[config.mk]
export PLATFORM = asap7
export DESIGN_NAME = heap_drv_flat
export DESIGN_NICKNAME = d
export VERILOG_FILES = /design/src/rtl/heap_drv_pkg.sv /design/src/rtl/heap_drv_if.sv /design/src/rtl/heap_drv_rsp_fifo.sv /design/src/rtl/heap_drv.sv /design/src/flat_wrapper.sv
export SDC_FILE = /design/constraint.sdc
export NUM_CORES = 1
export LEC_CHECK = 0
export ABC_AREA = 1
export BUFFER_PORTS_ARGS = -buffer_cell BUFx2_ASAP7_75t_R
export CELL_PAD_IN_SITES_DETAIL_PLACEMENT = 2
export CELL_PAD_IN_SITES_GLOBAL_PLACEMENT = 2
export CORE_MARGIN = 1
export CORE_UTILIZATION = 32
export CORNER = TC
export CTS_CLUSTER_SIZE = 24
export DETAILED_ROUTE_END_ITERATION = 10
export HOLD_SLACK_MARGIN = 10.0
export PLACE_DENSITY = 0.94
export REMOVE_ABC_BUFFERS = 1
export SLEW_MARGIN = 30
export SYNTH_ARGS = -nofsm -noshare
export SYNTH_HDL_FRONTEND = slang
export SYNTH_SLANG_ARGS = --single-unit
[constraint.sdc]
# times in ps, capacitances in fF
create_clock -name i_clk -period 580 [get_ports i_clk]
set_input_delay 116 -clock i_clk [delete_from_list [all_inputs] [get_ports i_clk]]
set_output_delay 116 -clock i_clk [all_outputs]
set_load 2 [all_outputs]
[src/rtl/heap_drv_pkg.sv]
// Shared opcodes, tagged-word constants and driver state encoding for the
// heap driver and the linked-memory allocator it controls.
package heap_drv_pkg;

    localparam int unsigned WORD_SZ = 16;

    typedef enum logic [2:0] {
        OP_ALLOC      = 3'd0,
        OP_FREE       = 3'd1,
        OP_ALLOC_FREE = 3'd2,
        OP_READ       = 3'd3,
        OP_WRITE      = 3'd4,
        OP_TAKE       = 3'd5
    } op_e;

    typedef enum logic [1:0] {
        IDLE  = 2'd0,
        TAKE2 = 2'd1,
        HALT  = 2'd2
    } state_e;

    localparam logic [WORD_SZ-1:0] UNDEF    = 16'h0000;
    localparam logic [WORD_SZ-1:0] NIL      = 16'h0001;
    localparam logic [WORD_SZ-1:0] UNIT     = 16'h0004;
    localparam logic [WORD_SZ-1:0] TAG_MASK = 16'hF000;
    localparam logic [WORD_SZ-1:0] TAG_INT  = 16'h8000;

    function automatic logic op_legal(input logic [2:0] op);
        return op <= OP_TAKE;
    endfunction

endpackage

[src/rtl/heap_drv_if.sv]
// Command/response handshake between the evaluator core (master) and the
// heap driver (slave).
interface heap_drv_if #(
    parameter int DATA_SZ = 16
);
    logic               i_cmd_valid;
    logic               o_cmd_ready;
    logic [2:0]         i_cmd_op;
    logic [DATA_SZ-1:0] i_cmd_a;
    logic [DATA_SZ-1:0] i_cmd_b;
    logic               o_rsp_valid;
    logic               i_rsp_ready;
    logic [2:0]         o_rsp_op;
    logic [DATA_SZ-1:0] o_rsp_data;

    modport master (
        output i_cmd_valid, i_cmd_op, i_cmd_a, i_cmd_b, i_rsp_ready,
        input  o_cmd_ready, o_rsp_valid, o_rsp_op, o_rsp_data
    );

    modport slave (
        input  i_cmd_valid, i_cmd_op, i_cmd_a, i_cmd_b, i_rsp_ready,
        output o_cmd_ready, o_rsp_valid, o_rsp_op, o_rsp_data
    );
endinterface

[src/rtl/heap_drv_rsp_fifo.sv]
// Two-entry {op,data} response queue; an empty queue presents UNDEF data.
module heap_drv_rsp_fifo
    import heap_drv_pkg::*;
#(
    parameter int DATA_SZ = 16
) (
    input  logic               i_clk,
    input  logic               i_rst,
    input  logic               push_i,
    input  logic [2:0]         push_op_i,
    input  logic [DATA_SZ-1:0] push_data_i,
    input  logic               pop_i,
    output logic               valid_o,
    output logic [2:0]         op_o,
    output logic [DATA_SZ-1:0] data_o,
    output logic [1:0]         count_o
);

    logic [2:0]         op_q   [2];
    logic [DATA_SZ-1:0] data_q [2];
    logic               wr_ptr_q;
    logic               rd_ptr_q;
    logic [1:0]         count_q;

    always_ff @(posedge i_clk) begin
        if (i_rst) begin
            wr_ptr_q <= 1'b0;
            rd_ptr_q <= 1'b0;
            count_q  <= 2'd0;
        end else begin
            if (push_i) wr_ptr_q <= ~wr_ptr_q;
            if (pop_i)  rd_ptr_q <= ~rd_ptr_q;
            count_q <= count_q + {1'b0, push_i} - {1'b0, pop_i};
        end
    end

    // NOTE: storage is deliberately left out of reset; count_q alone decides validity.
    always_ff @(posedge i_clk) begin
        if (push_i) begin
            op_q[wr_ptr_q]   <= push_op_i;
            data_q[wr_ptr_q] <= push_data_i;
        end
    end

    assign valid_o = (count_q != 2'd0);
    assign op_o    = valid_o ? op_q[rd_ptr_q]   : 3'd0;
    assign data_o  = valid_o ? data_q[rd_ptr_q] : DATA_SZ'(UNDEF);
    assign count_o = count_q;

    overflow_a: assert property (@(posedge i_clk) disable iff (i_rst)
        !(push_i && !pop_i && count_q == 2'd2));
    underflow_a: assert property (@(posedge i_clk) disable iff (i_rst)
        !(pop_i && count_q == 2'd0));

endmodule

[src/rtl/heap_drv.sv]
// Heap command driver: turns handshaked commands into one-cycle allocator
// strobes, sequences TAKE as read-then-free, and queues tagged results.
module heap_drv
    import heap_drv_pkg::*;
#(
    parameter int DATA_SZ   = 16,
    parameter int RSP_DEPTH = 2
) (
    input  logic               i_clk,
    input  logic               i_rst,
    heap_drv_if.slave          bus,
    output logic               o_alloc,
    output logic [DATA_SZ-1:0] o_data,
    input  logic [DATA_SZ-1:0] i_addr,
    output logic               o_free,
    output logic [DATA_SZ-1:0] o_faddr,
    output logic               o_wr,
    output logic [DATA_SZ-1:0] o_waddr,
    output logic [DATA_SZ-1:0] o_wdata,
    output logic               o_rd,
    output logic [DATA_SZ-1:0] o_raddr,
    input  logic [DATA_SZ-1:0] i_rdata,
    input  logic               i_err,
    output logic               o_halt
);

    localparam logic [2:0] DEPTH = 3'(RSP_DEPTH);

    state_e             state_q, state_d;
    logic               halt_q, halt_d;
    logic               pend_v_q, pend_v_d;
    logic [2:0]         pend_op_q, pend_op_d;
    logic [DATA_SZ-1:0] take_addr_q, take_addr_d;

    logic               pop, push, accept, fault;
    logic [1:0]         count;
    logic [2:0]         occ;
    logic [DATA_SZ-1:0] push_data;

    assign pop    = bus.o_rsp_valid && bus.i_rsp_ready;
    assign occ    = {1'b0, count} + {2'b00, pend_v_q};
    assign bus.o_cmd_ready = (state_q == IDLE) && !halt_q && !i_rst && ((occ < DEPTH) || pop);
    assign accept = bus.i_cmd_valid && bus.o_cmd_ready;
    assign fault  = i_err || (accept && !op_legal(bus.i_cmd_op));
    assign push   = pend_v_q && !fault;
    assign o_halt = halt_q;

    // NOTE: every always_comb output gets a default first so no path leaves a latch.
    always_comb begin
        o_alloc = 1'b0;
        o_data  = '0;
        o_free  = 1'b0;
        o_faddr = '0;
        o_wr    = 1'b0;
        o_waddr = '0;
        o_wdata = '0;
        o_rd    = 1'b0;
        o_raddr = '0;
        if (!i_rst && !halt_q) begin
            if (state_q == TAKE2) begin
                o_free  = 1'b1;
                o_faddr = take_addr_q;
            end else if (accept) begin
                case (bus.i_cmd_op)
                    OP_ALLOC:      begin o_alloc = 1'b1; o_data = bus.i_cmd_a; end
                    OP_FREE:       begin o_free = 1'b1; o_faddr = bus.i_cmd_a; end
                    OP_ALLOC_FREE: begin
                        o_alloc = 1'b1; o_data  = bus.i_cmd_a;
                        o_free  = 1'b1; o_faddr = bus.i_cmd_b;
                    end
                    OP_READ:       begin o_rd = 1'b1; o_raddr = bus.i_cmd_a; end
                    OP_WRITE:      begin o_wr = 1'b1; o_waddr = bus.i_cmd_b; o_wdata = bus.i_cmd_a; end
                    OP_TAKE:       begin o_rd = 1'b1; o_raddr = bus.i_cmd_a; end
                    default:       ;
                endcase
            end
        end
    end

    always_comb begin
        state_d     = state_q;
        halt_d      = halt_q;
        pend_v_d    = 1'b0;
        pend_op_d   = pend_op_q;
        take_addr_d = take_addr_q;
        case (state_q)
            IDLE:    if (accept && bus.i_cmd_op == OP_TAKE) begin
                         state_d     = TAKE2;
                         take_addr_d = bus.i_cmd_a;
                     end
            TAKE2:   state_d = IDLE;
            HALT:    state_d = HALT;
            default: state_d = HALT;
        endcase
        if (accept && op_legal(bus.i_cmd_op)) begin
            pend_v_d  = 1'b1;
            pend_op_d = bus.i_cmd_op;
        end
        if (fault) begin
            state_d  = HALT;
            halt_d   = 1'b1;
            pend_v_d = 1'b0;
        end
    end

    always_comb begin
        case (pend_op_q)
            OP_ALLOC, OP_ALLOC_FREE: push_data = i_addr;
            OP_READ, OP_TAKE:        push_data = i_rdata;
            default:                 push_data = DATA_SZ'(UNIT);
        endcase
    end

    // NOTE: sequential state uses non-blocking assignments only, so every register sees pre-edge values.
    always_ff @(posedge i_clk) begin
        if (i_rst) begin
            state_q     <= IDLE;
            halt_q      <= 1'b0;
            pend_v_q    <= 1'b0;
            pend_op_q   <= OP_ALLOC;
            take_addr_q <= '0;
        end else begin
            state_q     <= state_d;
            halt_q      <= halt_d;
            pend_v_q    <= pend_v_d;
            pend_op_q   <= pend_op_d;
            take_addr_q <= take_addr_d;
        end
    end

    heap_drv_rsp_fifo #(.DATA_SZ(DATA_SZ)) u_rsp_fifo (
        .i_clk       (i_clk),
        .i_rst       (i_rst),
        .push_i      (push),
        .push_op_i   (pend_op_q),
        .push_data_i (push_data),
        .pop_i       (pop),
        .valid_o     (bus.o_rsp_valid),
        .op_o        (bus.o_rsp_op),
        .data_o      (bus.o_rsp_data),
        .count_o     (count)
    );

endmodule

[src/flat_wrapper.sv]
// flat-port wrapper written by rule: the top's interface ports become plain ports
module heap_drv_flat import heap_drv_pkg::*;
#(
    parameter int DATA_SZ   = 16,
    parameter int RSP_DEPTH = 2
)
  (i_clk, i_rst, o_alloc, o_data, i_addr, o_free, o_faddr, o_wr, o_waddr, o_wdata, o_rd, o_raddr, i_rdata, i_err, o_halt, bus_i_cmd_valid, bus_i_cmd_op, bus_i_cmd_a, bus_i_cmd_b, bus_i_rsp_ready, bus_o_cmd_ready, bus_o_rsp_valid, bus_o_rsp_op, bus_o_rsp_data);
  heap_drv_if #(.DATA_SZ(DATA_SZ)) bus_i ();
  input  logic i_clk;
  input  logic i_rst;
  output logic o_alloc;
  output logic [DATA_SZ-1:0] o_data;
  input  logic [DATA_SZ-1:0] i_addr;
  output logic o_free;
  output logic [DATA_SZ-1:0] o_faddr;
  output logic o_wr;
  output logic [DATA_SZ-1:0] o_waddr;
  output logic [DATA_SZ-1:0] o_wdata;
  output logic o_rd;
  output logic [DATA_SZ-1:0] o_raddr;
  input  logic [DATA_SZ-1:0] i_rdata;
  input  logic i_err;
  output logic o_halt;
  input wire logic [$bits(bus_i.i_cmd_valid)-1:0] bus_i_cmd_valid;
  input wire logic [$bits(bus_i.i_cmd_op)-1:0] bus_i_cmd_op;
  input wire logic [$bits(bus_i.i_cmd_a)-1:0] bus_i_cmd_a;
  input wire logic [$bits(bus_i.i_cmd_b)-1:0] bus_i_cmd_b;
  input wire logic [$bits(bus_i.i_rsp_ready)-1:0] bus_i_rsp_ready;
  output wire logic [$bits(bus_i.o_cmd_ready)-1:0] bus_o_cmd_ready;
  output wire logic [$bits(bus_i.o_rsp_valid)-1:0] bus_o_rsp_valid;
  output wire logic [$bits(bus_i.o_rsp_op)-1:0] bus_o_rsp_op;
  output wire logic [$bits(bus_i.o_rsp_data)-1:0] bus_o_rsp_data;
  assign bus_i.i_cmd_valid = bus_i_cmd_valid;
  assign bus_i.i_cmd_op = bus_i_cmd_op;
  assign bus_i.i_cmd_a = bus_i_cmd_a;
  assign bus_i.i_cmd_b = bus_i_cmd_b;
  assign bus_i.i_rsp_ready = bus_i_rsp_ready;
  assign bus_o_cmd_ready = bus_i.o_cmd_ready;
  assign bus_o_rsp_valid = bus_i.o_rsp_valid;
  assign bus_o_rsp_op = bus_i.o_rsp_op;
  assign bus_o_rsp_data = bus_i.o_rsp_data;
  heap_drv #(.DATA_SZ(DATA_SZ), .RSP_DEPTH(RSP_DEPTH)) u_core (.i_clk(i_clk), .i_rst(i_rst), .bus(bus_i), .o_alloc(o_alloc), .o_data(o_data), .i_addr(i_addr), .o_free(o_free), .o_faddr(o_faddr), .o_wr(o_wr), .o_waddr(o_waddr), .o_wdata(o_wdata), .o_rd(o_rd), .o_raddr(o_raddr), .i_rdata(i_rdata), .i_err(i_err), .o_halt(o_halt));
endmodule
==> Yosys cells after proc, flatten, opt, wreduce, memory -nomap -nowiden <==
Memories as Yosys holds them, arrays and structs flattened. A register that Yosys moved wholly into a read port is not among the register bits.
Index checks and enable logic that the tools add are counted.
{ "op_classes": {"n_bitwise": 2, "eq_ne": 11, "reduce_logical": 27, "addsub": 3, "n_mux": 49, "magnitude_cmp": 2} }
{ "ops": {"columns": ["op", "count"], "rows": [
  ["$mux W16", 20],
  ["$pmux W16 S2", 2],
  ["$mux W1", 23],
  ["$eq A3 B2 Y1 const B", 4],
  ["$reduce_or A2 Y1", 6],
  ["$logic_and A1 B1 Y1", 10],
  ["$eq A3 B3 Y1 const B", 3],
  ["$logic_not A3 Y1", 2],
  ["$logic_not A1 Y1", 4],
  ["$mux W2", 2],
  ["$pmux W2 S2", 1],
  ["$add A2 B1 Y3", 1],
  ["$eq A3 B1 Y1 const B", 1],
  ["$le A3 B3 Y1 const B", 1],
  ["$lt A3 B2 Y1 const B", 1],
  ["$mux W3", 1],
  ["$ne A3 B2 Y1 const B", 1],
  ["$add A2 B1 Y2", 1],
  ["$eq A2 B1 Y1 const B", 1],
  ["$logic_not A2 Y1", 1],
  ["$logic_or A1 B1 Y1", 2],
  ["$ne A2 B2 Y1 const B", 1],
  ["$not A1 Y1", 2],
  ["$reduce_and A2 Y1", 1],
  ["2 further kinds", 2]
]} }
{ "word_totals": {"n_memories": 2, "ramBits": 38, "ff_bits": 27, "in_bits": 72, "output_inout_bits": 106, "elab_cells": 105} }
{ "mem_list": {"columns": ["memory", "depth", "width", "read_ports", "rd_ports_with_merged_regs", "write_ports", "line", "text"], "rows": [
  ["u_core.u_rsp_fifo.data_q", 2, 16, 1, 1, 1, "heap_drv_rsp_fifo.sv:20", "logic [DATA_SZ-1:0] data_q [2];"],
  ["u_core.u_rsp_fifo.op_q", 2, 3, 1, 1, 1, "heap_drv_rsp_fifo.sv:19", "logic [2:0] op_q [2];"]
]} }

==> Longest topological paths before layout <==
Gate-level depths: netlist of run 1.
{ "depth": {"depth_word": 11, "depth_mapped": 11, "ltp_nobuf": 11} }

==> Modules after synthesis <==
From an unflattened synthesis of run 1, not the netlist that was laid out.
{ "hier_totals": {"hier_cells": 552, "hier_area_um2": 65.479} }
{ "modules_own_cells": {"columns": ["mod", "seq_area_each_um2", "cells_each", "area_per_inst_um2", "n_inst"], "rows": [
  ["heap_drv", 6.707, 336, 36.829, 1],
  ["heap_drv_rsp_fifo", 12.539, 216, 28.650, 1]
]} }

==> Worst setup path after synthesis of run 1 <==
No wires, ideal clock.
{ "synth_path": {"path_kind": "input port to output port", "start": "input i_rst", "end": "output o_data[0]", "arrival_time_ps": 357.3, "setup_slack_ps": 106.7, "required_ps": 464.0, "n_path_buf": 2, "cell_stages": 10, "cell_sequence": "INVx3 -> NAND2x2 -> NOR2x2 -> NAND2x1 -> NOR2x1 -> BUFx2 -> NAND2x1 -> NOR2x1 -> BUFx2 -> AND2x2"} }
{ "synth_via": {"elab_chain_cells": 7, "word_cells_on_any_way": 8, "classes_between": "mux (3); reduce/logical (5)"} }
{ "synth_lines": {"columns": ["element", "line", "text"], "rows": [
  ["start: declaration", "flat_wrapper.sv:10", "input logic i_rst;"],
  ["$logic_not A1 Y1 (*)", "heap_drv.sv:42, heap_drv.sv:59", null],
  ["$logic_and A1 B1 Y1 (2 in a row)", "heap_drv.sv:42", "assign bus.o_cmd_ready = (state_q == IDLE) && !halt_q && !i_rst && ((occ < DEPTH) || pop);"],
  ["$logic_and A1 B1 Y1", "heap_drv.sv:43", "assign accept = bus.i_cmd_valid && bus.o_cmd_ready;"],
  ["$mux W16", "heap_drv.sv:63", "end else if (accept) begin"],
  ["$mux W16", "heap_drv.sv:60", "if (state_q == TAKE2) begin"],
  ["$mux W16 (*)", "heap_drv.sv:59", "if (!i_rst && !halt_q) begin"],
  ["end: declaration", "flat_wrapper.sv:12", "output logic [DATA_SZ-1:0] o_data;"]
]} }
Mark *: on every way between the ends. The rest lies on a longest branch, timed or not.

==> Worst setup path after layout of run 1 <==
{ "layout_path": {"start": "register u_core.state_q[0]", "end": "output o_data[14]"} }
{ "layout_via": {"elab_chain_cells": 8, "word_cells_on_any_way": 9, "classes_between": "eq/ne (1); mux (3); reduce/logical (5)"} }
{ "layout_lines": {"columns": ["element", "line", "text"], "rows": [
  ["start: declaration", "heap_drv.sv:29", "state_e state_q, state_d;"],
  ["start signal: assignment", "heap_drv.sv:123", "state_q <= state_d;"],
  ["$logic_not A2 Y1", "heap_drv.sv:42", null],
  ["$logic_and A1 B1 Y1 (3 in a row)", "heap_drv.sv:42", null],
  ["$logic_and A1 B1 Y1", "heap_drv.sv:43", null],
  ["$mux W16", "heap_drv.sv:63", null],
  ["$mux W16 (*)", "heap_drv.sv:60", null],
  ["$mux W16 (*)", "heap_drv.sv:59", null]
]} }
Marks and branches as above.

==> out/qor.yml, run 1 <==
drt.antenna.violating_nets: 0
syn-cell-area_um2: 57.8
fin_tns_setup_ps: 0
initial_core_util_pct: 32.6
layout.cells.non_filler: 755
worst-setup-path-type: "reg -> out"
synth_async_sr_flop_share_pct: 0
grt_pass1_vias: 5218
cp.arrival_ps: 385
timing_hold_violations_final: 0
cp_max_fo: 18
synthDominantAreaCellType: "DFFHQNx1_ASAP7_75t_R"
min_period_over_period_pct: 86.4
power-per-cell-area_mw_per_mm2: 5740
cts_made_buffers: 9
synth.most_common_cell: "AND2x2_ASAP7_75t_R"
hold-path-endpoint: "u_core.u_rsp_fifo.data_q[1][2]$_DFFE_PP_"
floorplan.core_area_um2: 177
min-delay-start: "u_core.u_rsp_fifo.data_q[1][2]$_DFFE_PP_"
result_of_the_run: "finished clean"
placed_area_um2: 71.6
antennaDiodeCount: 0
die_x_um: 15.4
cts_hold_repair.buffers: 0
global_route_usage_over_all_layers_pct: 9.08
ir_worst_vdd_mv: 1.45
ioPinCount: 178
wire_per_inst_um: 2.41
syn-instance-count: 492
grt_start_max_net_pins: 39
cts_num_sinks: 66
finClkSkew_ps: 4.14
design.die.area_um2: 239
drt_first_iter_violations: 97
syn_area_per_cell_um2: 0.118
drc: 0
timing_worst_slew_pin_value_ps: 172
yosys_warnings: 1
r2r_start: "u_core.state_q[0]$_SDFFE_PP0P_"
synth_seq_area_share_pct: 33.3
ys_ff_latch: 66
hp-class: "reg -> reg"
clk_latency_ps: 63
clk_pin_slew_ps: 24
power_leakage_uw: 0.0736
cts_tree: "done"
die_height_um: 15.4
final_period_minus_worst_setup_slack_ps: 501
synth_top_cells_by_area: "DFFHQNx1_ASAP7_75t_R 33%, AND2x2_ASAP7_75t_R 10%, AOI21x1_ASAP7_75t_R 7.7%"
grt_pass1_wl_um: 2790
global_route.overflow_total: 0
critical_path.startpoint_type: "flip-flop"
number_of_fill_cells: 1162
htree_num_levels: 3
avgViaCountPerCell: 6.82
slew_viol_final: 0
synthFlopType: "DFFHQNx1_ASAP7_75t_R"
detailed_place_hpwl_um: 1410
share_of_post_route_cells_with_drive_strength_above_1_pct: 48.7
setup_violations: 0
dp.cells: 739
finalWeightedCongestion: 0.585
via_total_after_detailed_routing: 5146
drt-total-wl_um: 1820
worst_r2r_endpoint: "u_core.u_rsp_fifo.data_q[1][2]$_DFFE_PP_"
finalInstanceArea_um2: 73.9
cp_data_required_time_ps: 464
timing.reg2reg.setup_slack_ps: 176
resize_count_post_cts: 0
area.growth.synth_to_final_pct: 27.8
placement_rows: 49
clock-root-buffer: "BUFx4_ASAP7_75t_R"
synthTopCellsByCount: "69 x AND2x2_ASAP7_75t_R, 66 x DFFHQNx1_ASAP7_75t_R, 46 x NOR2x1_ASAP7_75t_R"
rsz0062_at_grt: "no"
critPathCaptureType: "output pin"
drtPass1Iterations: 4
r2r_cells: 11
postCtsSetupBuffers: 0
cts_buffer_depth: 2
clock.fmax_ghz: 2.00
cap_violations: 0
timing.hold.worst_path_depth: 2
yosys.cell_types.count: 24
worst_slew_margin_rel_pct: 46.3
port_buffers: 177
layout.nets: 724
synth_top_cell_area_share_pct: 33.3
[stage by stage]
step	hold slack (ps)	setup WS [ps]	total power, uW	utilization [%]
final	65.6	78.9	425	41.7
after global routing	67.1	62.0	438	41.7
after CTS	66.1	79.4	428	41.7
after detailed placement	65.8	90.3	303	40.4
after global placement	65.9	100	299	40.4
after floorplan	63.6	12.1	257	-
[worst max-delay path, stage by stage (launching register included)]
cell and delay, ps:
DFFHQNx1_ASAP7_75t_R 51, BUFx3_ASAP7_75t_R 36, NAND2x1_ASAP7_75t_R 25, NOR2x2_ASAP7_75t_R 17
NAND2x1_ASAP7_75t_R 19, NOR2x1_ASAP7_75t_R 25, NAND2x1_ASAP7_75t_R 22, NOR2x1_ASAP7_75t_R 54
AND2x2_ASAP7_75t_R 43, BUFx2_ASAP7_75t_R 22
[worst max-delay path by stage]
stage	endpoint	from	slack [ps]
2_1_floorplan	u_core.u_rsp_fifo.data_q[0][2]$_DFFE_PP_	i_rst	12
3_3_place_gp	o_data[14]	i_rst	100
3_5_place_dp	o_data[0]	i_rst	90
4_1_cts	o_data[0]	u_core.state_q[0]$_SDFFE_PP0P_	79
5_1_grt	o_data[0]	u_core.state_q[0]$_SDFFE_PP0P_	62
6_report	o_data[14]	u_core.state_q[0]$_SDFFE_PP0P_	79
[layer usage]
| layer | GRT usage, % | routed length, um | vias to the layer above | share of wire, % |
|---|---|---|---|---|
| M7 | 0 | 0 | - | 0 |
| M6 | 0 | 0 | 0 | 0 |
| M5 | 2.19 | 46 | 2 | 2.5 |
| M4 | 6.42 | 252 | 62 | 14 |
| M3 | 18.1 | 853 | 310 | 47 |
| M2 | 17.6 | 667 | 2783 | 37 |
| M1 | - | - | 1989 | - |
[layout by cell type, fill, tap and decap left out, types with 2 or more instances in the layout]
cell type	instances
BUFx24_ASAP7_75t_R	2
AO32x1_ASAP7_75t_R	32
AND2x2_ASAP7_75t_R	69
NOR2x2_ASAP7_75t_R	2
NOR2x1_ASAP7_75t_R	46
BUFx2_ASAP7_75t_R	177
BUFx3_ASAP7_75t_R	7
NAND2x1_ASAP7_75t_R	45
OR3x1_ASAP7_75t_R	17
AO21x1_ASAP7_75t_R	38
DFFHQNx1_ASAP7_75t_R	66
AOI21x1_ASAP7_75t_R	38
AND3x1_ASAP7_75t_R	7
OAI21x1_ASAP7_75t_R	4
OA21x2_ASAP7_75t_R	23
INVx1_ASAP7_75t_R	42
INVx3_ASAP7_75t_R	3
OA211x2_ASAP7_75t_R	22
BUFx4_ASAP7_75t_R	9
[state kept, by name, summed over array words and instances (netlist names), named ones only]
signal,count
u_core.u_rsp_fifo.data_q,32
u_core.take_addr_q,16
u_core.o_halt,1
u_core.state_q,2
u_core.u_rsp_fifo.op_q,6
u_core.u_rsp_fifo.rd_ptr_q,1
u_core.pend_v_q,1
u_core.u_rsp_fifo.count_o,2
u_core.pend_op_q,3
u_core.u_rsp_fifo.wr_ptr_q,1
[power breakdown]
group / switching [uW] / leakage, uW / internal [uW]
Clock: 53.1 / 0.00326 / 74.9
Combinational: 63.1 / 0.0558 / 62.5
Sequential: 13.1 / 0.0145 / 158
Total: 129 / 0.0736 / 295
[cell families after synthesis]
group | after synthesis | share of synthesized area (%)
buffers and inverters | 79 | 8.14
and+or+nand+nor | 189 | 29.1
xor gates and xnor gates | 1 | 0.277
AOI/OAI and AO/OA | 157 | 29.2
DFF | 66 | 33.3
[layout make-up]
type | count | area [um2] | area share [%]
Clock buffer | 13 | 2.11 | 2.86
Multi-Input combinational cell | 347 | 33.9 | 45.8
Tap cell | 98 | 2.86 | 3.87
Inverter | 43 | 1.91 | 2.58
Sequential cell | 66 | 19.2 | 26.0
Timing Repair Buffer | 185 | 13.7 | 18.5
Clock inverter | 3 | 0.262 | 0.355
Note: power is estimated with default switching activity, not from simulation.
==> run 2, diff against run 1 <==
--- a/config.mk
+++ b/config.mk
@@ -16,7 +16,7 @@
 export DETAILED_ROUTE_END_ITERATION = 10
 export HOLD_SLACK_MARGIN = 10.0
 export PLACE_DENSITY = 0.94
-export REMOVE_ABC_BUFFERS = 1
+export SKIP_CTS_REPAIR_TIMING = 1
 export SLEW_MARGIN = 30
 export SYNTH_ARGS = -nofsm -noshare
 export SYNTH_HDL_FRONTEND = slang
==> out/qor.yml, run 2 (synthesis results as in run 1) <==
result_of_the_run: "finished clean"
placed_area_um2: 71.5  # about the same
intPower_uw: 295  # about the same
die_height_um: 15.4  # unchanged
postSynthNetCount: 564
critical_path.startpoint_type: "flip-flop"
clock_network_fraction_of_total_power_pct: 30.3  # about the same
area.growth.synth_to_final_pct: 28.2
die_x_um: 15.4  # unchanged
place_worst_setup_slack_ps: 47.1  # -43.2 ps
drt_first_iter_violations: 78  # -20%
worst-setup-path-type: "reg -> out"
cp_data_required_time_ps: 464  # about the same
timing_worst_slew_pin_value_ps: 139  # -32.5 ps
finalWeightedCongestion: 0.578  # -1.2%
drt-total-wl_um: 1830  # +0.77%
clock-root-buffer: "BUFx4_ASAP7_75t_R"
grt_pass1_vias: 5224  # +0.11%
clk_latency_ps: 63  # about the same
slew_viol_final: 0  # unchanged
cts_made_buffers: 9  # unchanged
detailed_place_hpwl_um: 1400  # -1.1%
htree_num_levels: 3  # unchanged
p_sw_share_pct: 30.6  # +0.13 points
path_common_cell: "BUFx6f_ASAP7_75t_R"
layout.cells.non_filler: 757  # +0.26%
layout.nets: 726  # +0.28%
clock.fmax_ghz: 1.92  # -3.8%
cp_max_fo: 18  # unchanged
crit_slowest_cell: "AND3x1_ASAP7_75t_R"
largest-register: "u_core.u_rsp_fifo.data_q"
ir_worst_vdd_mv: 1.42  # -1.9%
global_route.overflow_total: 0  # unchanged
worst_setup_slack_after_layout_ps: 59.2  # -19.7 ps
r2r_start: "u_core.state_q[0]$_SDFFE_PP0P_"
cts_buffer_depth: 2  # unchanged
grt_start_max_net_pins: 39  # unchanged
via_total_after_detailed_routing: 5140  # -0.12%
finalInstanceArea_um2: 74.2  # +0.32%
combinationalPowerShare_pct: 29.6  # about the same
drt.antenna.violating_nets: 0  # unchanged
critical-path-max-stage-delay_ps: 62  # +8 ps
finClkSkew_ps: 3.68  # -0.454 ps
cts_tree: "done"
layout_top_registers: "u_core.u_rsp_fifo.data_q (32), u_core.take_addr_q (16), u_core.u_rsp_fifo.op_q (6)"
dp.cells: 739  # unchanged
net-switching-power_uw: 130  # +0.63%
setup_violations: 0  # unchanged
hp-class: "reg -> reg"
power_leakage_uw: 0.0742  # +0.80%
layout_commonest_cell: "BUFx2_ASAP7_75t_R"
initial_core_util_pct: 32.6  # unchanged
floorplan.core_area_um2: 177  # unchanged
r2r_cells: 11  # unchanged
layout.cells.most_common_list: "177 x BUFx2_ASAP7_75t_R, 69 x AND2x2_ASAP7_75t_R, 66 x DFFHQNx1_ASAP7_75t_R"
port_buffers: 177  # unchanged
drc: 0  # unchanged
wire_per_inst_um: 2.42  # +0.50%
worst_r2r_endpoint: "u_core.u_rsp_fifo.op_q[1][1]$_DFFE_PP_"
min-delay-start: "u_core.take_addr_q[10]$_SDFFE_PP0P_"
part_of_the_total_power_dissipated_in_sequential_elements_pct: 40.1  # -0.2 points
design.die.area_um2: 239  # unchanged
power-per-cell-area_mw_per_mm2: 5740  # -0.11%
timing.hold.worst_path_depth: 2  # unchanged
clk_pin_slew_ps: 24  # about the same
critPathCaptureType: "output pin"
cell_breakdown_of_the_critical_path: "BUFx3, NAND2x1, NOR2x2, NAND3x1, NOR2x1, AND3x1, BUFx6f, BUFx6f, AND2x2, BUFx2"
final_period_minus_worst_setup_slack_ps: 521  # +19.7 ps
timing_hold_violations_final: 0  # unchanged
min_period_over_period_pct: 89.8  # +3.4 points
critPathTopFamily: "simple AND/OR/NAND/NOR gates"
placement_rows: 49  # unchanged
global_route_usage_over_all_layers_pct: 9.04  # -0.041 points
avgViaCountPerCell: 6.79  # -0.38%
antennaDiodeCount: 0  # unchanged
worst_slew_margin_rel_pct: 56.5  # +10 points
share_of_post_route_cells_with_drive_strength_above_1_pct: 48.9  # +0.16 points
rsz0062_at_grt: "no"
cap_violations: 0  # unchanged
fin_tns_setup_ps: 0  # unchanged
number_of_fill_cells: 1187  # +2.2%
largest_register_ff_count: 32  # unchanged
cts_num_sinks: 66  # unchanged
hold-path-endpoint: "u_core.take_addr_q[10]$_SDFFE_PP0P_"
path_buf_inv: 4  # +2
timing.reg2reg.setup_slack_ps: 185  # +9 ps
drtPass1Iterations: 4  # unchanged
cp.arrival_ps: 405  # +20 ps
ioPinCount: 178  # unchanged
grt_pass1_wl_um: 2780  # -0.64%
-- run 2: cell types whose count changed in the layout (fill, tap and decap cells not counted), sizes merged --
cell,previous run,this run
BUF,198,200
-- run 2: final cells by class --
type	instances	area, um2	area share (%)
Tap cell	98	2.86	3.85
Timing Repair Buffer	187	13.9	18.7
Clock buffer	13	2.11	2.85
Inverter	43	1.91	2.58
Sequential cell	66	19.2	25.9
Multi-Input combinational cell	347	33.9	45.7
Clock inverter	3	0.262	0.354
-- run 2: worst max-delay path by stage --
stage          cells past startpoint          end  slack, ps                            from
6_report                          10  o_waddr[15]         59  u_core.state_q[0]$_SDFFE_PP0P_
5_1_grt                           10   o_wdata[3]         41  u_core.state_q[0]$_SDFFE_PP0P_
4_1_cts                            8   o_wdata[1]         31  u_core.state_q[0]$_SDFFE_PP0P_
3_5_place_dp                       9  o_waddr[15]         47                           i_rst
3_3_place_gp                       9   o_waddr[3]         62                           i_rst
2_1_floorplan                     10    o_data[0]        107                           i_rst
-- run 2: per-layer routing --
metal	GRT usage, %	routed length (um)	up-vias
M1	-	-	1993
M2	18.8	693	2785
M3	17.4	850	296
M4	5.71	241	66
M5	2.22	48	0
M6	0	0	0
M7	0	0	-
-- run 2: tightest hold or removal path, stage by stage, from the launching register on --
cell	delay, ps
DFFHQNx1_ASAP7_75t_R	56
AOI21x1_ASAP7_75t_R	12
OA21x2_ASAP7_75t_R	17
-- run 2: power by group through the flow --
| stage | clock network [uW] | registers (uW) | logic (uW) |
|---|---|---|---|
| after floorplan | 0 | 175 | 88.0 |
| after global placement | 0 | 176 | 123 |
| after detailed placement | 0 | 177 | 127 |
| after CTS | 130 | 171 | 127 |
| after global routing | 135 | 172 | 132 |
| final | 129 | 171 | 126 |
-- run 2: stage by stage --
step           utilization (%)  hold slack [ps]  total power, uW
6_report                  41.9             69.4              426
5_1_grt                   41.9             69.7              439
4_1_cts                   41.7             69.4              428
3_5_place_dp              40.4             68.2              303
3_3_place_gp              40.4             65.1              299
2_1_floorplan                -             63.6              263
==> run 3, diff against run 2 <==
--- a/config.mk
+++ b/config.mk
@@ -10,14 +10,17 @@
 export CELL_PAD_IN_SITES_DETAIL_PLACEMENT = 2
 export CELL_PAD_IN_SITES_GLOBAL_PLACEMENT = 2
 export CORE_MARGIN = 1
-export CORE_UTILIZATION = 32
+export CORE_UTILIZATION = 28
 export CORNER = TC
 export CTS_CLUSTER_SIZE = 24
 export DETAILED_ROUTE_END_ITERATION = 10
 export HOLD_SLACK_MARGIN = 10.0
-export PLACE_DENSITY = 0.94
+export PLACE_DENSITY = 0.85
+export REMOVE_ABC_BUFFERS = 1
 export SKIP_CTS_REPAIR_TIMING = 1
 export SLEW_MARGIN = 30
 export SYNTH_ARGS = -nofsm -noshare
 export SYNTH_HDL_FRONTEND = slang
+export SYNTH_HIERARCHICAL = 1
+export SYNTH_MINIMUM_KEEP_SIZE = 0
 export SYNTH_SLANG_ARGS = --single-unit
==> constraint.sdc (replaced) <==
# times in ps, capacitances in fF
create_clock -name i_clk -period 430 [get_ports i_clk]
set_input_delay 86 -clock i_clk [delete_from_list [all_inputs] [get_ports i_clk]]
set_output_delay 86 -clock i_clk [all_outputs]
set_load 2 [all_outputs]
==> out/qor.yml, run 3 <==
cts_buffer_depth: 2  # unchanged
placed_area_um2: 78.7  # +10%
placement_rows: 56  # +14%
synthDominantAreaCellType: "DFFHQNx1_ASAP7_75t_R"
cap_violations: 0  # unchanged
global_route_usage_over_all_layers_pct: 7.29  # -1.8 points
timing_hold_violations_final: 0  # unchanged
detailed_place_hpwl_um: 1430  # +2.5%
result_of_the_run: "finished clean"
cp_data_required_time_ps: 344  # -120 ps
grt_pass1_vias: 5298  # +1.4%
htree_num_levels: 3  # unchanged
worst_slew_margin_rel_pct: 56.5  # +0.072 points
syn-cell-area_um2: 65.5  # +13%
yosys_warnings: 34  # +33
largest-register: "u_core/u_rsp_fifo/data_q"
synth_top_cell_area_share_pct: 29.4  # -3.9 points
hp-class: "in -> reg"
avgViaCountPerCell: 6.37  # -6.2%
drt-total-wl_um: 1890  # +3.3%
finalInstanceArea_um2: 82.9  # +12%
largest_register_ff_count: 32  # unchanged
syn-instance-count: 552  # +12%
dp.cells: 814  # +10%
slew_viol_final: 0  # unchanged
syn_area_per_cell_um2: 0.119  # +0.90%
synth_seq_area_share_pct: 29.4  # -3.9 points
crit_end: "o_data[14]"
layout_commonest_cell: "BUFx2_ASAP7_75t_R"
r2r_start: "u_core/u_rsp_fifo/count_o[0]$_SDFF_PP0_"
finalPower_uw: 584  # +37%
ys_ff_latch: 66  # unchanged
power_leakage_uw: 0.0797  # +7.4%
synthFlopType: "DFFHQNx1_ASAP7_75t_R"
synth.most_common_cell: "NAND2x1_ASAP7_75t_R"
power-per-cell-area_mw_per_mm2: 7040  # +23%
wire_per_inst_um: 2.23  # -7.7%
clock-root-buffer: "BUFx4_ASAP7_75t_R"
worst-path-stages: 8  # -2
number_of_fill_cells: 1433  # +21%
crit_slowest_cell: "DFFHQNx2_ASAP7_75t_R"
path_buf_inv: 2  # -2
layout.cells.most_common_list: "162 x BUFx2_ASAP7_75t_R, 76 x NAND2x1_ASAP7_75t_R, 71 x INVx1_ASAP7_75t_R"
cp_max_fo: 9  # -9
min_period_over_period_pct: 97.6
area.growth.synth_to_final_pct: 26.6
floorplan.core_area_um2: 230  # +30%
die_x_um: 17.3  # +12%
drtPass1Iterations: 3  # -1
layout.cells.non_filler: 847  # +12%
worst_r2r_endpoint: "u_core/u_rsp_fifo/data_q[1][2]$_DFFE_PP_"
cts_tree: "done"
cts_num_sinks: 66  # unchanged
setup_violations: 0  # unchanged
fin_tns_setup_ps: 0  # unchanged
critical-path-max-stage-delay_ps: 75  # +13 ps
layout.nets: 802  # +10%
timing_worst_slew_pin_value_ps: 139  # -0.230 ps
final_period_minus_worst_setup_slack_ps: 420
yosys.cell_types.count: 31  # +29%
min-delay-start: "i_rst"
grt_pass1_wl_um: 2780  # +0.25%
drc: 0  # unchanged
grt_start_max_net_pins: 40  # +2.6%
ioPinCount: 178  # unchanged
clock.fmax_ghz: 2.38
r2r_cells: 12  # +1
finClkSkew_ps: 4.08  # +0.396 ps
synth_top_cells_by_area: "DFFHQNx1_ASAP7_75t_R 29%, NAND2x1_ASAP7_75t_R 10%, AOI21x1_ASAP7_75t_R 6.2%"
share_of_post_route_cells_with_drive_strength_above_1_pct: 45.0  # -3.8 points
utilization_pct: 36.0  # -5.8 points
finalWeightedCongestion: 0.571  # -1.3%
worst-setup-path-type: "reg -> out"
cts_made_buffers: 9  # unchanged
drt.antenna.violating_nets: 0  # unchanged
synthTopCellsByCount: "78 x NAND2x1_ASAP7_75t_R, 73 x INVx1_ASAP7_75t_R, 66 x DFFHQNx1_ASAP7_75t_R"
layout_top_registers: "u_core/u_rsp_fifo/data_q (32), u_core/take_addr_q (16), u_core/u_rsp_fifo/op_q (6)"
die_height_um: 17.3  # +12%
timing.reg2reg.setup_slack_ps: 53  # -132 ps
cell_breakdown_of_the_critical_path: "NAND2x2, NAND2x2, NAND2x1, NAND3x2, OR3x1, BUFx6f, NOR2x1, BUFx2"
port_buffers: 177  # unchanged
path_common_cell: "NAND2x2_ASAP7_75t_R"
clk_pin_slew_ps: 24  # about the same
critPathCaptureType: "output pin"
ir_worst_vdd_mv: 2.01  # +42%
via_total_after_detailed_routing: 5393  # +4.9%
critPathTopFamily: "simple AND/OR/NAND/NOR gates"
drt_first_iter_violations: 110  # +41%
rsz0062_at_grt: "yes"
initial_core_util_pct: 28.4  # -4.2 points
worst_setup_path_startpoint: "u_core/u_rsp_fifo/count_o[0]$_SDFF_PP0_"
clk_latency_ps: 63  # about the same
critical_path.startpoint_type: "flip-flop"
design.die.area_um2: 299  # +25%
synth_async_sr_flop_share_pct: 0  # unchanged
antennaDiodeCount: 0  # unchanged
global_route.overflow_total: 0  # unchanged
cp.arrival_ps: 334  # -71 ps
[run 3: cell types whose count changed after synthesis, sizes merged, moves of 4 or more]
cell and delta:
OA21 +4, AO22 +31, NOR3 +16, AO21 -17
INV +33, NAND2 +33, OAI21 +18, BUF +6
AO32 -32, AND2 -29
[run 3: per-stage QoR]
step | setup slack [ps] | hold WS, ps
after global routing | -5.01 | 38.2
after global placement | 32.1 | 64.4
final | 10.2 | 42.0
after floorplan | -136 | 62.6
after detailed placement | 27.6 | 65.5
after CTS | -26.3 | 39.6
[run 3: report_power, final]
part	switching (uW)	total (uW)	internal [uW]	leakage, uW
Clock	68.8	130	61.2	0.00200
Combinational	110	219	109	0.0628
Sequential	18.5	235	216	0.0149
Total	197	584	387	0.0797
[run 3: how the worst min path moves through the flow]
stage               depth (start not counted)                                   to
finish                                      2  u_core/take_addr_q[13]$_SDFFE_PP0P_
global route                                2   u_core/take_addr_q[1]$_SDFFE_PP0P_
CTS                                         2   u_core/take_addr_q[1]$_SDFFE_PP0P_
detailed placement                          3   u_core/take_addr_q[9]$_SDFFE_PP0P_
global placement                            3  u_core/take_addr_q[12]$_SDFFE_PP0P_
floorplan                                   3   u_core/take_addr_q[0]$_SDFFE_PP0P_
[run 3: cells by family after synthesis]
kind of cell	synth area share, %
AO/OA/AOI/OAI	27.3
XOR/XNOR	0.490
buffers and inverters	11.8
flip-flops	29.4
AND/OR/NAND/NOR	31.0
[run 3: worst register-to-register path, stage by stage, from the launching register on]
cell and delay (ps):
DFFHQNx2_ASAP7_75t_R 75, INVx2_ASAP7_75t_R 15, INVx2_ASAP7_75t_R 8, OAI21x1_ASAP7_75t_R 17
NAND2x1_ASAP7_75t_R 20, NAND3x2_ASAP7_75t_R 34, BUFx3_ASAP7_75t_R 26, OAI21x1_ASAP7_75t_R 19
NOR2x1_ASAP7_75t_R 33, INVx3_ASAP7_75t_R 17, OR2x6_ASAP7_75t_R 49, NAND2x1_ASAP7_75t_R 28
OA21x2_ASAP7_75t_R 23
[run 3: final cells by class]
class / count / area [um2] / share of cell area (%)
Clock buffer: 13 / 1.43 / 1.72
Clock inverter: 3 / 0.248 / 0.299
Inverter: 76 / 3.41 / 4.11
Multi-Input combinational cell: 368 / 38.8 / 46.8
Sequential cell: 66 / 19.3 / 23.2
Tap cell: 112 / 3.27 / 3.94
Timing Repair Buffer: 209 / 16.5 / 19.9
[run 3: layer usage]
layer | share of wire [%] | vias up | global-route usage (%) | routed length, um
M7 | 0 | - | 0 | 0
M6 | 0 | 0 | 0 | 0
M5 | 2.6 | 0 | 1.89 | 50
M4 | 12 | 55 | 5.05 | 235
M3 | 44 | 281 | 13.3 | 824
M2 | 41 | 2911 | 15.7 | 782
M1 | - | 2146 | - | -
